## config.mk

```make
export PLATFORM = asap7
export DESIGN_NAME = puf_response_sequencer_flat
export DESIGN_NICKNAME = d
export VERILOG_FILES = /design/src/rtl/puf_response_sequencer_if.sv /design/src/rtl/puf_response_sequencer.sv /design/src/flat_wrapper.sv
export SDC_FILE = /design/constraint.sdc
export NUM_CORES = 1
export LEC_CHECK = 0
export BUFFER_PORTS_ARGS = -buffer_cell BUFx2_ASAP7_75t_R
export CAP_MARGIN = 5
export CORE_MARGIN = 1.5
export CORE_UTILIZATION = 45
export CORNER = WC
export DETAILED_ROUTE_END_ITERATION = 10
export MAX_ROUTING_LAYER = M5
export PLACE_DENSITY = 0.73
export SLEW_MARGIN = 25
export SYNTH_ARGS = -nofsm -noshare
export SYNTH_HDL_FRONTEND = slang
export SYNTH_SLANG_ARGS = --single-unit
```

## constraint.sdc

```tcl
# times in ps, capacitances in fF
create_clock -name clk -period 390 [get_ports clk]
set_input_delay 39 -clock clk [delete_from_list [all_inputs] [get_ports clk]]
set_output_delay 39 -clock clk [all_outputs]
set_load 5 [all_outputs]
```

## src/rtl/puf_response_sequencer_if.sv

```systemverilog
// Host/PUF-side signal bundle for puf_response_sequencer.
//   slave  : sequencer view (drives busy, challenge, puf_trigger, resp_*)
//   master : host + PUF view (drives start, seed, xor_response, resp_ready)
// Ports carried:
//   start, seed[CHAL_W]        run request and initial challenge
//   busy                       sequencer not idle
//   challenge[CHAL_W]          challenge applied to the PUF chains
//   puf_trigger                one-cycle evaluation launch pulse
//   xor_response               combined PUF response bit
//   resp_data[RESP_BITS]       collected response word
//   resp_valid, resp_ready     response word handshake
interface puf_response_sequencer_if #(
  parameter int CHAL_W    = 64,
  parameter int RESP_BITS = 32
);
  logic                 start;
  logic [CHAL_W-1:0]    seed;
  logic                 busy;
  logic [CHAL_W-1:0]    challenge;
  logic                 puf_trigger;
  logic                 xor_response;
  logic [RESP_BITS-1:0] resp_data;
  logic                 resp_valid;
  logic                 resp_ready;

  modport slave (
    input  start, seed, xor_response, resp_ready,
    output busy, challenge, puf_trigger, resp_data, resp_valid
  );

  modport master (
    output start, seed, xor_response, resp_ready,
    input  busy, challenge, puf_trigger, resp_data, resp_valid
  );
endinterface

```

## src/rtl/puf_response_sequencer.sv

```systemverilog
// Challenge/response sequencer for the 6-chain PDL PUF.
// For each response bit the current challenge is evaluated EVAL_CNT times
// (trigger pulse, SETTLE_CYC wait, sample of the XOR-combined response),
// the samples are majority-voted, and the voted bit is shifted into the
// response word (first bit ends at the MSB). Between bits the challenge
// advances through a Fibonacci LFSR. The finished word is offered to the
// host with a valid/ready handshake.
// Ports:
//   clk    system clock, rising edge
//   rst_n  asynchronous active-low reset
//   bus    puf_response_sequencer_if.slave (start/seed, busy, challenge,
//          puf_trigger, xor_response, resp_data/resp_valid/resp_ready)
module puf_response_sequencer #(
  parameter int                CHAL_W     = 64,
  parameter int                RESP_BITS  = 32,
  parameter int                EVAL_CNT   = 5,
  parameter int                SETTLE_CYC = 8,
  parameter logic [CHAL_W-1:0] TAPS       = CHAL_W'(64'hD800_0000_0000_0000)
) (
  input  logic                      clk,
  input  logic                      rst_n,
  puf_response_sequencer_if.slave   bus
);

  // Counter widths; index counters keep at least one bit for degenerate sizes.
  localparam int OW = $clog2(EVAL_CNT + 1);
  localparam int EW = (EVAL_CNT  > 1) ? $clog2(EVAL_CNT)  : 1;
  localparam int BW = (RESP_BITS > 1) ? $clog2(RESP_BITS) : 1;
  localparam int SW = $clog2(SETTLE_CYC + 1);

  localparam logic [EW-1:0] EVAL_LAST   = EW'(EVAL_CNT - 1);
  localparam logic [BW-1:0] BIT_LAST    = BW'(RESP_BITS - 1);
  localparam logic [SW-1:0] SETTLE_LAST = SW'(SETTLE_CYC - 1);
  localparam logic [OW-1:0] HALF        = OW'(EVAL_CNT / 2);

  typedef enum logic [2:0] {
    IDLE   = 3'd0,
    FIRE   = 3'd1,
    SETTLE = 3'd2,
    SAMPLE = 3'd3,
    VOTE   = 3'd4,
    DONE   = 3'd5
  } state_t;

  state_t                 state_q,     state_d;
  logic [CHAL_W-1:0]      challenge_q, challenge_d;
  logic [RESP_BITS-1:0]   resp_data_q, resp_data_d;
  logic [OW-1:0]          ones_q,      ones_d;
  logic [EW-1:0]          eval_idx_q,  eval_idx_d;
  logic [BW-1:0]          bit_idx_q,   bit_idx_d;
  logic [SW-1:0]          settle_q,    settle_d;

  // Strict majority of EVAL_CNT samples (EVAL_CNT is odd, so no ties).
  function automatic logic majority(input logic [OW-1:0] ones);
    return ones > HALF;
  endfunction

  // One Fibonacci LFSR step: shift left, feedback = parity of tapped bits.
  function automatic logic [CHAL_W-1:0] lfsr_next(input logic [CHAL_W-1:0] c);
    return (c << 1) | CHAL_W'(^(c & TAPS));
  endfunction

  always_ff @(posedge clk or negedge rst_n) begin
    if (!rst_n) begin
      state_q     <= IDLE;
      challenge_q <= '0;
      resp_data_q <= '0;
      ones_q      <= '0;
      eval_idx_q  <= '0;
      bit_idx_q   <= '0;
      settle_q    <= '0;
    end else begin
      state_q     <= state_d;
      challenge_q <= challenge_d;
      resp_data_q <= resp_data_d;
      ones_q      <= ones_d;
      eval_idx_q  <= eval_idx_d;
      bit_idx_q   <= bit_idx_d;
      settle_q    <= settle_d;
    end
  end

  always_comb begin
    state_d     = state_q;
    challenge_d = challenge_q;
    resp_data_d = resp_data_q;
    ones_d      = ones_q;
    eval_idx_d  = eval_idx_q;
    bit_idx_d   = bit_idx_q;
    settle_d    = settle_q;

    unique case (state_q)
      IDLE: begin
        if (bus.start) begin
          // An all-zero state would lock the LFSR, so it is replaced by 1.
          challenge_d = (bus.seed == '0) ? CHAL_W'(1) : bus.seed;
          bit_idx_d   = '0;
          eval_idx_d  = '0;
          ones_d      = '0;
          state_d     = FIRE;
        end
      end
      FIRE: begin
        settle_d = '0;
        state_d  = SETTLE;
      end
      SETTLE: begin
        if (settle_q == SETTLE_LAST) begin
          state_d = SAMPLE;
        end else begin
          settle_d = settle_q + SW'(1);
        end
      end
      SAMPLE: begin
        ones_d = ones_q + OW'(bus.xor_response);
        if (eval_idx_q == EVAL_LAST) begin
          state_d = VOTE;
        end else begin
          eval_idx_d = eval_idx_q + EW'(1);
          state_d    = FIRE;
        end
      end
      VOTE: begin
        resp_data_d = (resp_data_q << 1) | RESP_BITS'(majority(ones_q));
        ones_d      = '0;
        eval_idx_d  = '0;
        if (bit_idx_q == BIT_LAST) begin
          state_d = DONE;
        end else begin
          bit_idx_d   = bit_idx_q + BW'(1);
          challenge_d = lfsr_next(challenge_q);
          state_d     = FIRE;
        end
      end
      DONE: begin
        if (bus.resp_ready) begin
          state_d = IDLE;
        end
      end
      default: begin
        state_d = IDLE;
      end
    endcase
  end

  assign bus.busy        = (state_q != IDLE);
  assign bus.puf_trigger = (state_q == FIRE);
  assign bus.resp_valid  = (state_q == DONE);
  assign bus.challenge   = challenge_q;
  assign bus.resp_data   = resp_data_q;

endmodule

```

## src/flat_wrapper.sv

```systemverilog
// flat-port wrapper written by rule: the top's interface ports become plain ports
module puf_response_sequencer_flat 
#(
  parameter int                CHAL_W     = 64,
  parameter int                RESP_BITS  = 32,
  parameter int                EVAL_CNT   = 5,
  parameter int                SETTLE_CYC = 8,
  parameter logic [CHAL_W-1:0] TAPS       = CHAL_W'(64'hD800_0000_0000_0000)
)
  (clk, rst_n, bus_start, bus_seed, bus_xor_response, bus_resp_ready, bus_busy, bus_challenge, bus_puf_trigger, bus_resp_data, bus_resp_valid);
  puf_response_sequencer_if #(.CHAL_W(CHAL_W), .RESP_BITS(RESP_BITS)) bus_i ();
  input  logic clk;
  input  logic rst_n;
  input wire logic [$bits(bus_i.start)-1:0] bus_start;
  input wire logic [$bits(bus_i.seed)-1:0] bus_seed;
  input wire logic [$bits(bus_i.xor_response)-1:0] bus_xor_response;
  input wire logic [$bits(bus_i.resp_ready)-1:0] bus_resp_ready;
  output wire logic [$bits(bus_i.busy)-1:0] bus_busy;
  output wire logic [$bits(bus_i.challenge)-1:0] bus_challenge;
  output wire logic [$bits(bus_i.puf_trigger)-1:0] bus_puf_trigger;
  output wire logic [$bits(bus_i.resp_data)-1:0] bus_resp_data;
  output wire logic [$bits(bus_i.resp_valid)-1:0] bus_resp_valid;
  assign bus_i.start = bus_start;
  assign bus_i.seed = bus_seed;
  assign bus_i.xor_response = bus_xor_response;
  assign bus_i.resp_ready = bus_resp_ready;
  assign bus_busy = bus_i.busy;
  assign bus_challenge = bus_i.challenge;
  assign bus_puf_trigger = bus_i.puf_trigger;
  assign bus_resp_data = bus_i.resp_data;
  assign bus_resp_valid = bus_i.resp_valid;
  puf_response_sequencer #(.CHAL_W(CHAL_W), .RESP_BITS(RESP_BITS), .EVAL_CNT(EVAL_CNT), .SETTLE_CYC(SETTLE_CYC), .TAPS(TAPS)) u_core (.clk(clk), .rst_n(rst_n), .bus(bus_i));
endmodule
```

---- Word level (Yosys, flattened, before mapping) ----
Cells that the tools add are included.
storage, ports and cells
  register bits ........................... 114
  output and inout bits ................... 99
  logic and storage cells ................. 59
  input port bits ......................... 69
cells by class
  multiplexer cells ....................... 19
  reductions and logical operators ........ 12
  add/subtract/negate cells ............... 4
  equal/unequal tests ..................... 14
  bitwise gates (word level) .............. 2
  magnitude comparators ................... 1
operator list
  cell                   number
  $mux W64               3
  $pmux W64 S2           1
  $logic_not A64 Y1      1
  $or A64 B1 Y64         1
  $reduce_xor A64 Y1     1
  $or A32 B1 Y32         1
  $mux W3                7
  $pmux W3 S3            2
  $pmux W3 S6            1
  $mux W5                2
  $ne A2 B2 Y1 const B   5
  $pmux W5 S2            1
  $eq A3 B3 Y1 const B   3
  $reduce_and A3 Y1      3
  $pmux W4 S2            1
  $eq A3 B2 Y1 const B   2
  $reduce_bool A3 Y1     2
  $add A5 B1 Y5 const B  1
  $eq A5 B5 Y1 const B   1
  $add A4 B1 Y4 const B  1
  $eq A4 B3 Y1 const B   1
  $mux W4                1
  $reduce_and A2 Y1      2
  $reduce_bool A2 Y1     2
  other kinds (6)        6

---- Depth between registers and ports, before layout ----
Gate-level depths: netlist of run 1.
  depth after elaboration ................. 4
  mapped depth ............................ 7
  mapped depth without buffers ............ 5

---- Least setup slack after synthesis of run 1 ----
OpenSTA, ideal clock, no wires.
  path kind ............................... reg2reg
  start point ............................. reg u_core.state_q[0]
  end point ............................... reg u_core.challenge_q[60], in the netlist u_core.bus.challenge[60]
  stages on the path, launching flop included .. 8
  data arrival time ....................... 409.4 ps
  setup slack ............................. -57.2 ps
  period minus slack after synthesis ...... 447.2 ps
  buffers on the path ..................... 2
  setup time .............................. 37.9 ps
  required time ........................... 352.1 ps
  path through ............................ DFFASRHQNx1 -> NAND2x2 -> OR2x2 -> BUFx3 -> BUFx2 -> NAND2x1 -> OA211x2 -> AOI21x1
between the ends
  cells in the longest elaborated chain, start to end .. 3
  elaborated cells between the ends (all ways) .. 7
  classes of those cells .................. 3 x eq/ne; 1 x mux; 3 x reduce/logical
RTL lines
  element                                                              RTL line                      RTL
  start: declaration                                                   puf_response_sequencer.sv:45  state_t state_q, state_d;
  start signal: assignment                                             puf_response_sequencer.sv:73  state_q <= state_d;
  $eq A3 B3 Y1 / $logic_not A3 Y1 (equally long branches)              puf_response_sequencer.sv:92  unique case (state_q)
  $ne A2 B2 Y1 (no line) / $reduce_bool A2 Y1 (equally long branches)  -
  $reduce_and A3 Y1 (no line)                                          -
  end signal: assignment                                               puf_response_sequencer.sv:74  challenge_q <= challenge_d;
  end: declaration                                                     puf_response_sequencer.sv:46  logic [CHAL_W-1:0] challenge_q, challenge_d;
Several ways; a longest one is shown, not always the timed one.
A chain may end at the register's enable or synchronous reset.

---- Final worst setup path of run 1 ----
  start point ............................. reg u_core.bit_idx_q[0]
  end point ............................... reg u_core.challenge_q[46], in the netlist u_core.bus.challenge[46]
between the ends
  cells in the longest elaborated chain, start to end .. 3
RTL lines
  element                      RTL line                       RTL
  start: declaration           puf_response_sequencer.sv:50   logic [BW-1:0] bit_idx_q, bit_idx_d;
  start signal: assignment     puf_response_sequencer.sv:78   bit_idx_q <= bit_idx_d;
  $eq A5 B5 Y1                 puf_response_sequencer.sv:127  if (bit_idx_q == BIT_LAST) begin
  $ne A2 B2 Y1 (no line)       -
  $reduce_and A3 Y1 (no line)  -
No other way between the ends.

==> impl_metrics.toml, run 1 <==
[outcome]
status = "finished with violations"
violations = "negative setup slack"

[pwr]
p_leak_nw = 1275
ir_drop_uv = 3900
p_per_area_nw_per_um2 = 13660

[clock_network]
clk_transition_reported_paths_ps = 21
root_buffer = "BUFx4"
cts_tree = "done"
clock_sinks = 114
numCtsBuffers = 17
h-tree-depth = 4
clockBufferDepth = 2
clk_latency_ps = 123

[worst_setup_path]
r2r_setup_slack_ps = -33
cp-start-kind = "flip-flop"
crit_slowest_cell = "DFFASRHQNx1"
cp.required_ps = 477
cp_top_family = "simple AND/OR/NAND/NOR gates"
crit_chain = "OR5x1, OR3x2, AND2x6, OA211x2, AOI21x1"
cp.arrival_ps = 510
critical_path_class = "reg2reg"
path_max_fanout = 16
path_buf_inv = 0
critPathMaxStageDelay_ps = 100
end_kind = "flip-flop"

[cells_and_area]
utilization_pct = 63.97
syn_to_final_growth_pct = 39.72
final_area_um2 = 122.7
antennaDiodeCount = 0
drive_above_1_share_pct = 44.60
finalNetCount = 1083

[synthesis]
ys_seq_area_share_pct = 49.20
synthesis.area_um2 = 87.83
synth_seq_cells = 114
postSynthAreaPerCell_um2 = 0.1424
ys_types = 30
postSynthCellCount = 617
synth-warning-count = 1

[place]
hpwl_um = 1625
dpl_cell_area_um2 = 108.7
place_congestion = 0.6256
io_buffer_count = 167

[global_route]
grt_pass1_vias = 6881
grt_max_degree = 56
track_usage_pct = 12.61
grt_pass1_wl_um = 3514
grt_overflow = 0

[route]
viasPerCell = 6.665
vias = 7525
wl_um = 2324
drt_iter0_drc = 215
drc = 0
drtAntennaViolNets = 0
firstDrtPassIters = 4
routedWlPerCell_um = 2.058

[sta]
hold_viol = 0
clock-skew-final_ps = 7.551
worst_pin_slew_ps = 126.8
maxSlewHeadroom_pct = 60.37
fin_crit_sh_pct = 108.5
grt_setup_unrepaired = "yes"
worst_slack_ps = -33.21
setup_violations = 86
hold_ws_ps = 3.425
max_freq_mhz = 2363
min_period_ps = 423.2
drv_slew = 0

[floorplanning]
core.rowCount = 51
die_h_um = 16.97
start_util_pct = 45.78
core_um2 = 191.8
die_w_um = 16.97
dieArea_um2 = 288.0
io_pins = 168

[run]
max-cap-violations = 0

[worst_hold_path]
holdCritPathClass = "in2reg"
## cell usage after synthesis, drive strengths merged
cell type,n,area share [%]
BUF,37,3.7
NOR2,5,0.50
OR4,14,1.6
AND3,12,1.2
XOR2,1,0.18
AOI211,2,0.40
TIEHI,1,0.050
INV,120,6.0
OR3,37,3.7
OA21,33,3.8
AO21,10,1.0
OA211,66,8.8
AND2,4,0.46
NAND2,66,6.7
XNOR2,4,0.73
AOI21,71,9.4
OR5,9,1.2
OAI21,3,0.40
DFFASRHQN,114,49
OR2,4,0.40
AO221,1,0.17
OA22,1,0.17
AND4,2,0.25
## worst min-delay path: cells and delay by family
family,cells,cell delay (ps)
buffers and inverters,3,55
and+or+nand+nor,1,23
AOI/OAI and AO/OA,1,32
## flip-flops by register name, summed over array words and instances (netlist names)
name                  count
u_core.bus.resp_data     32
u_core.bus.challenge     64
u_core.state_q            3
u_core.bit_idx_q          5
u_core.settle_q           4
u_core.eval_idx_q         3
u_core.ones_q             3
## power by group
| group | internal [mW] | switching (mW) |
|---|---|---|
| logic | 0.347 | 0.486 |
| registers | 0.455 | 0.102 |
| clock network | 0.163 | 0.121 |
## kinds of logic after synthesis
group	synth area share [%]
AOI/OAI and AO/OA	24.15
xor gates and xnor gates	0.9130
and+or+nand+nor	16.04
DFF	49.20
other	0.04980
buffers and inverters	9.645
## per-layer routing
layer	routed length (um)	global-route usage (%)	vias up
M4	234	2.658	151
M5	160	4.229	0
M1	-	-	2753
M6	0	-	0
M3	1133	19.32	557
M7	0	-	-
M2	795	21.38	4064
## layout by cell type, fill, tap and decap left out, drive strengths merged, types with 7 or more instances in the layout
| master | synthesis | routed |
|---|---|---|
| AND2 | 4 | 7 |
| AND3 | 12 | 12 |
| AO21 | 10 | 10 |
| AOI21 | 71 | 71 |
| BUF | 37 | 319 |
| DFFASRHQN | 114 | 114 |
| INV | 120 | 132 |
| NAND2 | 66 | 66 |
| OA21 | 33 | 33 |
| OA211 | 66 | 66 |
| OR3 | 37 | 37 |
| OR4 | 14 | 14 |
| OR5 | 9 | 9 |
| TIEHI | 1 | 114 |
## worst paths after layout
kind                                      start                        to  cells past startpoint
min                              bus_resp_ready         u_core.state_q[2]                      5
min reg2reg                u_core.eval_idx_q[2]      u_core.eval_idx_q[2]                      1
min in group asynchronous                 rst_n  u_core.bus.challenge[59]                      5
max in group asynchronous                 rst_n   u_core.bus.resp_data[8]                      5
max reg2reg                 u_core.bit_idx_q[0]  u_core.bus.challenge[46]                      5
max                         u_core.bit_idx_q[0]  u_core.bus.challenge[46]                      5
## cell type report
| class | instances | area (um2) |
|---|---|---|
| clock buffers | 20 | 3.689 |
| clock inverters | 12 | 1.021 |
| fillers | 962 | 69.12 |
| inverters | 120 | 5.351 |
| multi-input cells | 348 | 36.95 |
| flip-flops and latches | 114 | 43.22 |
| well taps | 102 | 2.974 |
| tie cells | 114 | 4.986 |
| repair buffers | 299 | 24.54 |
## timing repair
| item | in CTS | in global routing |
|---|---|---|
| endpoints found under the setup margin | 105 | 103 |
| hold buffers | 66 | 1 |
| pin swaps | 5 | 7 |
| endpoints found under the hold margin | 119 | 1 |
| gates cloned | 5 | 2 |
| setup buffers | 13 | 5 |
## through the flow
step / cells / setup slack (ps) / power, mW / setup TNS, ps
final: 1129 / -33.21 / 1.676 / -1864
after detailed placement: 1007 / -57.64 / 1.325 / -3971
after CTS: 1122 / -30.11 / 1.658 / -1528
after global placement: 1007 / -51.76 / 1.318 / -3824
after floorplan: 730 / -40.31 / 1.112 / -2450
after global routing: 1129 / -41.59 / 1.732 / -2714
(Power assumes the default switching activity.)
==> run 2, diff against run 1 <==
--- a/config.mk
+++ b/config.mk
@@ -8,11 +8,10 @@
 export BUFFER_PORTS_ARGS = -buffer_cell BUFx2_ASAP7_75t_R
 export CAP_MARGIN = 5
 export CORE_MARGIN = 1.5
-export CORE_UTILIZATION = 45
+export CORE_UTILIZATION = 35
 export CORNER = WC
 export DETAILED_ROUTE_END_ITERATION = 10
 export MAX_ROUTING_LAYER = M5
-export PLACE_DENSITY = 0.73
 export SLEW_MARGIN = 25
 export SYNTH_ARGS = -nofsm -noshare
 export SYNTH_HDL_FRONTEND = slang
==> run 2 against run 1 <==
  * The run still ends with negative setup slack unresolved
  * Fmax down 0.45%
  * Final cell count up 0.27%
  * Clock skew up 0.77 ps
  * Register-to-register slack worse by 2 ps
  * Setup slack worse by 1.9 ps
  * Critical path depth unchanged
  * Critical endpoint is now u_core.bus.challenge[52]
  * Largest power group unchanged
==> impl_metrics.toml, run 2 (synthesis results as in run 1) <==
[outcome]
status = "finished with violations"
violations = "negative setup slack"

[clock_network]
clk_transition_reported_paths_ps = 22
clk_latency_ps = 124
cts_tree = "done"
numCtsBuffers = 17
clockBufferDepth = 2
root_buffer = "BUFx4"
clock_sinks = 114
h-tree-depth = 4

[cells_and_area]
final_area_um2 = 121.9
drive_above_1_share_pct = 43.80
largest_reg_flops = 64
fillers = 1325
antennaDiodeCount = 0
syn_to_final_growth_pct = 38.84
finalNetCount = 1072
mostFrequentLayoutCells = "BUFx2, INVx1, DFFASRHQNx1, TIEHIx1, AOI21x1"
utilization_pct = 49.22
layout_commonest_cell = "BUFx2"

[worst_hold_path]
hold_start = "bus_xor_response"
whs_endpoint = "u_core.ones_q[0]"
holdCritPathClass = "in2reg"
min_path_cells = 5

[sta]
setup_violations = 74
worst_slack_ps = -35.12
min_period_ps = 425.1
drv_slew = 0
clock-skew-final_ps = 8.316
grt_setup_unrepaired = "yes"
hold_viol = 0
max_freq_mhz = 2352
maxSlewHeadroom_pct = 58.65
fin_crit_sh_pct = 109.0
worst_pin_slew_ps = 132.3

[route]
wl_um = 2418
drc = 0
top_layer = "M5"
dr_wl_m3_um = 1138
m4_length_um = 191
drt_iter0_drc = 191
drtAntennaViolNets = 0
vias = 7434
viasPerCell = 6.567
routedWlPerCell_um = 2.136
m2Wirelength_um = 944
firstDrtPassIters = 4

[floorplanning]
core_um2 = 247.8
dieArea_um2 = 355.0
io_pins = 168
die_h_um = 18.84
core.rowCount = 58
start_util_pct = 35.45
die_w_um = 18.84

[worst_setup_path]
path_max_fanout = 31
regToRegStartpoint = "u_core.bit_idx_q[2]"
r2r_setup_slack_ps = -35
r2r-end = "u_core.bus.challenge[52]"
end_kind = "flip-flop"
rr_worst_depth = 5
cp.arrival_ps = 511
cp.required_ps = 476
critical_path_class = "reg2reg"
cp-start-kind = "flip-flop"

[place]
io_buffer_count = 167
hpwl_um = 1788
place_congestion = 0.6026
pre_cts_slack_ps = -56.74
dpl_cell_area_um2 = 109.5

[run]
max-cap-violations = 0

[global_route]
grt_overflow = 0
track_usage_pct = 10.67
grt_max_degree = 44
grt_pass1_wl_um = 3726
grt_pass1_vias = 6807

[pwr]
ir_drop_uv = 4728
p_leak_nw = 1245
p_per_area_nw_per_um2 = 13620
==> run 2: metrics by stage <==
| stage | TNS [ps] | cells | total power [mW] | hold WS [ps] |
|---|---|---|---|---|
| after global placement | -3459 | 1023 | 1.327 | 66.69 |
| after floorplan | -2450 | 730 | 1.112 | 10.75 |
| after detailed placement | -3473 | 1023 | 1.331 | 68.02 |
| after CTS | -2055 | 1125 | 1.663 | 0.7598 |
| final | -2150 | 1132 | 1.661 | 3.742 |
| after global routing | -2901 | 1132 | 1.723 | 0.1737 |
==> run 2: what timing repair did <==
action | in CTS | in global routing
pin swaps | 1 | 0
setup buffers | 5 | 6
gates cloned | 2 | 0
endpoints found under the hold margin | 104 | 13
hold buffers | 63 | 1
endpoints found under the setup margin | 104 | 108
==> run 2: final cells by class <==
class,count,area [um2],share of cell area (%)
clock buffers,20,3.951,3.240
tie cells,114,4.986,4.089
repair buffers,290,22.89,18.77
inverters,120,5.322,4.364
clock inverters,12,1.575,1.291
well taps,116,3.383,2.774
multi-input cells,346,36.63,30.03
flip-flops and latches,114,43.22,35.44
==> run 2: critical path, stage by stage, from the launching register on <==
cell	delay, ps
DFFASRHQNx1	96
OR5x1	81
OR3x2	65
AND2x6	54
OA211x2	67
AOI21x1	20
==> run 2: how the worst max path moves through the flow <==
stage,from,end,slack (ps),cells past startpoint
final,u_core.bit_idx_q[2],u_core.bus.challenge[52],-35,5
after global routing,u_core.bit_idx_q[2],u_core.bus.challenge[39],-46,5
after CTS,u_core.bit_idx_q[2],u_core.bus.challenge[27],-34,5
after detailed placement,u_core.bit_idx_q[2],u_core.bus.challenge[44],-57,5
after global placement,u_core.bit_idx_q[2],u_core.bus.challenge[43],-55,5
after floorplan,u_core.bit_idx_q[0],u_core.bus.challenge[60],-40,6
==> run 2: layer usage <==
layer	up-vias	GRT usage (%)
M1	2729	-
M7	-	-
M5	0	3.353
M2	4144	18.85
M4	122	2.578
M3	439	15.57
M6	0	-
==> run 2: power breakdown <==
part | switching (mW) | leakage (nW) | total [mW] | internal (mW)
Sequential | 0.104 | 281 | 0.559 | 0.455
Combinational | 0.475 | 864 | 0.793 | 0.317
Clock | 0.130 | 101 | 0.309 | 0.179
Total | 0.709 | 1250 | 1.66 | 0.951
==> run 3, diff against run 2 <==
--- a/config.mk
+++ b/config.mk
@@ -5,6 +5,7 @@
 export SDC_FILE = /design/constraint.sdc
 export NUM_CORES = 1
 export LEC_CHECK = 0
+export ABC_AREA = 1
 export BUFFER_PORTS_ARGS = -buffer_cell BUFx2_ASAP7_75t_R
 export CAP_MARGIN = 5
 export CORE_MARGIN = 1.5
@@ -12,6 +13,7 @@
 export CORNER = WC
 export DETAILED_ROUTE_END_ITERATION = 10
 export MAX_ROUTING_LAYER = M5
+export RECOVER_POWER = 100
 export SLEW_MARGIN = 25
 export SYNTH_ARGS = -nofsm -noshare
 export SYNTH_HDL_FRONTEND = slang
==> run 3 against run 2 <==
  * The flow finishes with violations (max-slew violations, negative setup slack)
  * Combinational power down 20%
  * Register-to-register slack better by 31 ps
  * Power down 18%
  * Area after synthesis up 5.5%
  * Non-clock buffer count up 16
  * Sequential share of layout area down 1.7 points
  * Synthesized cell count up 17%
  * Wire length down 2.8%
  * Flip-flop and latch count unchanged
  * Clock skew down 0.65 ps
  * Clock power up 3%
  * Critical endpoint is now bus_busy
  * Largest power group unchanged
==> impl_metrics.toml, run 3 <==
[outcome]
status = "finished with violations"
violations = "max-slew violations, negative setup slack"

[route]
m4_length_um = 198
firstDrtPassIters = 3
wl_um = 2351
drc = 0
routedWlPerCell_um = 1.878
drtAntennaViolNets = 0
viasPerCell = 5.977
m2Wirelength_um = 956
top_layer = "M5"
vias = 7483
drt_iter0_drc = 156
dr_wl_m3_um = 1060

[run]
max-cap-violations = 0

[synthesis]
postSynthAreaPerCell_um2 = 0.1285
postSynthCellCount = 721
synth_most_common_cell = "AO21x1"
yosys.area.top_type_share_pct = 46.66
synth_flop_cell = "DFFASRHQNx1"
ys_top_cells_by_count = "AO21x1, NOR2x1, INVx1"
synth-warning-count = 1
ys_async_sr_fraction_pct = 100.0
synthesis.area_um2 = 92.63
synth_area_leaders = "DFFASRHQNx1, AO21x1, NOR2x1"
ys_types = 23
synth_top_area_cell = "DFFASRHQNx1"
synth_seq_cells = 114
ys_seq_area_share_pct = 46.66

[cells_and_area]
syn_to_final_growth_pct = 38.28
ff_latch_area_um2 = 43.22
fillers = 1396
largest_reg_flops = 64
multiInputGateArea_um2 = 41.39
drive_above_1_share_pct = 37.48
antennaDiodeCount = 0
final_area_um2 = 128.1
layout_commonest_cell = "BUFx2"
finalNetCount = 1192
mostFrequentLayoutCells = "BUFx2, AO21x1, NOR2x1"

[worst_hold_path]
min_path_cells = 4
hold_start = "bus_seed[7]"
holdCritPathClass = "in2reg"

[sta]
max_freq_mhz = 2534
setup_violations = 11
hold_viol = 0
maxSlewHeadroom_pct = -15.14
min_period_ps = 394.7
clock-skew-final_ps = 7.663
fin_crit_sh_pct = 101.2
drv_slew = 52
worst_slack_ps = -4.705
grt_setup_unrepaired = "yes"
worst_pin_slew_ps = 368.4

[worst_setup_path]
path_buf_inv = 3
r2r-end = "u_core.bus.challenge[54]"
cp.required_ps = 351
end_kind = "output pin"
rr_worst_depth = 8
cp-startpoint = "u_core.state_q[0]"
cp-start-kind = "flip-flop"
cp.depth = 4
endpoint = "bus_busy"
cp_top_family = "buffers and inverters"
regToRegStartpoint = "u_core.state_q[1]"
cp.arrival_ps = 356
crit_chain = "BUFx2, INVx4, OR3x1, BUFx3"
path_max_fanout = 4
critical_path_class = "reg2out"
crit_slowest_cell = "DFFASRHQNx1"
r2r_setup_slack_ps = -4
critPathMaxStageDelay_ps = 86

[clock_network]
h-tree-depth = 4
cts_tree = "done"
clock_sinks = 114
numCtsBuffers = 17
clockBufferDepth = 2
root_buffer = "BUFx4"
clk_latency_ps = 121
clk_transition_reported_paths_ps = 20

[place]
hpwl_um = 1746
io_buffer_count = 167
dpl_cell_area_um2 = 114.5
place_congestion = 0.5837
pre_cts_slack_ps = 6.946

[pwr]
p_total_mw = 1.365
p_per_area_nw_per_um2 = 10650
p_leak_nw = 1495
ir_drop_uv = 5167

[floorplanning]
io_pins = 168
dieArea_um2 = 371.3
core_um2 = 258.9
start_util_pct = 35.77
die_w_um = 19.27
core.rowCount = 59
die_h_um = 19.27

[global_route]
grt_overflow = 0
grt_pass1_vias = 6811
grt_max_degree = 52
grt_pass1_wl_um = 3552
track_usage_pct = 9.762
run 3: routing by layer:
metal | vias up | track usage, %
M7 | - | -
M6 | 0 | -
M5 | 0 | 2.860
M4 | 115 | 2.240
M3 | 425 | 14.10
M2 | 4025 | 17.67
M1 | 2918 | -
run 3: cells by family after synthesis:
kind of cell / synth area share [%]
xor gates and xnor gates: 1.385
buffers and inverters: 8.720
other: 0.04722
and+or+nand+nor: 24.30
DFF: 46.66
AOI/OAI and AO/OA: 18.89
run 3: worst min path at each step:
stage                                           to
after floorplan                u_core.bit_idx_q[0]
after global placement     u_core.bus.resp_data[7]
after detailed placement   u_core.bus.resp_data[7]
after CTS                 u_core.bus.challenge[17]
after global routing       u_core.bus.challenge[6]
final                      u_core.bus.challenge[7]
run 3: tightest hold or removal path, stage by stage:
cell and delay [ps]:
BUFx2 23, BUFx2 28, AO21x1 30, AO21x1 28
run 3: through the flow:
stage	utilization [%]	hold slack [ps]	cells	TNS, ps
2_1_floorplan	-	10.75	834	-301.2
3_3_place_gp	44.23	75.36	1122	0
3_5_place_dp	44.23	76.39	1122	0
4_1_cts	48.85	0.6916	1235	-12.80
5_1_grt	49.47	-0.3127	1252	-621.6
6_report	49.47	4.734	1252	-21.04
run 3: final cells by class:
class                      count  share of cell area, %
tie                          114                  3.893
tap                          118                  2.686
multi-input combinational    453                  32.32
sequential                   114                  33.74
clock inverter                 2                 0.1138
clock buffer                  28                  4.018
inverter                     117                  4.087
timing repair buffer         306                  19.15
run 3: power breakdown:
part	leakage [nW]	internal (mW)	switching, mW
sequential	240	0.345	0.0653
clock	105	0.210	0.108
combinational	1150	0.263	0.372
total	1500	0.818	0.545
run 3: repair_timing:
action	4_1_cts	5_1_grt
setup buffers	9	6
pin swaps	2	2
gates cloned	0	2
setup endpoints to repair	3	99
hold endpoints to repair	120	9
hold buffers	74	9
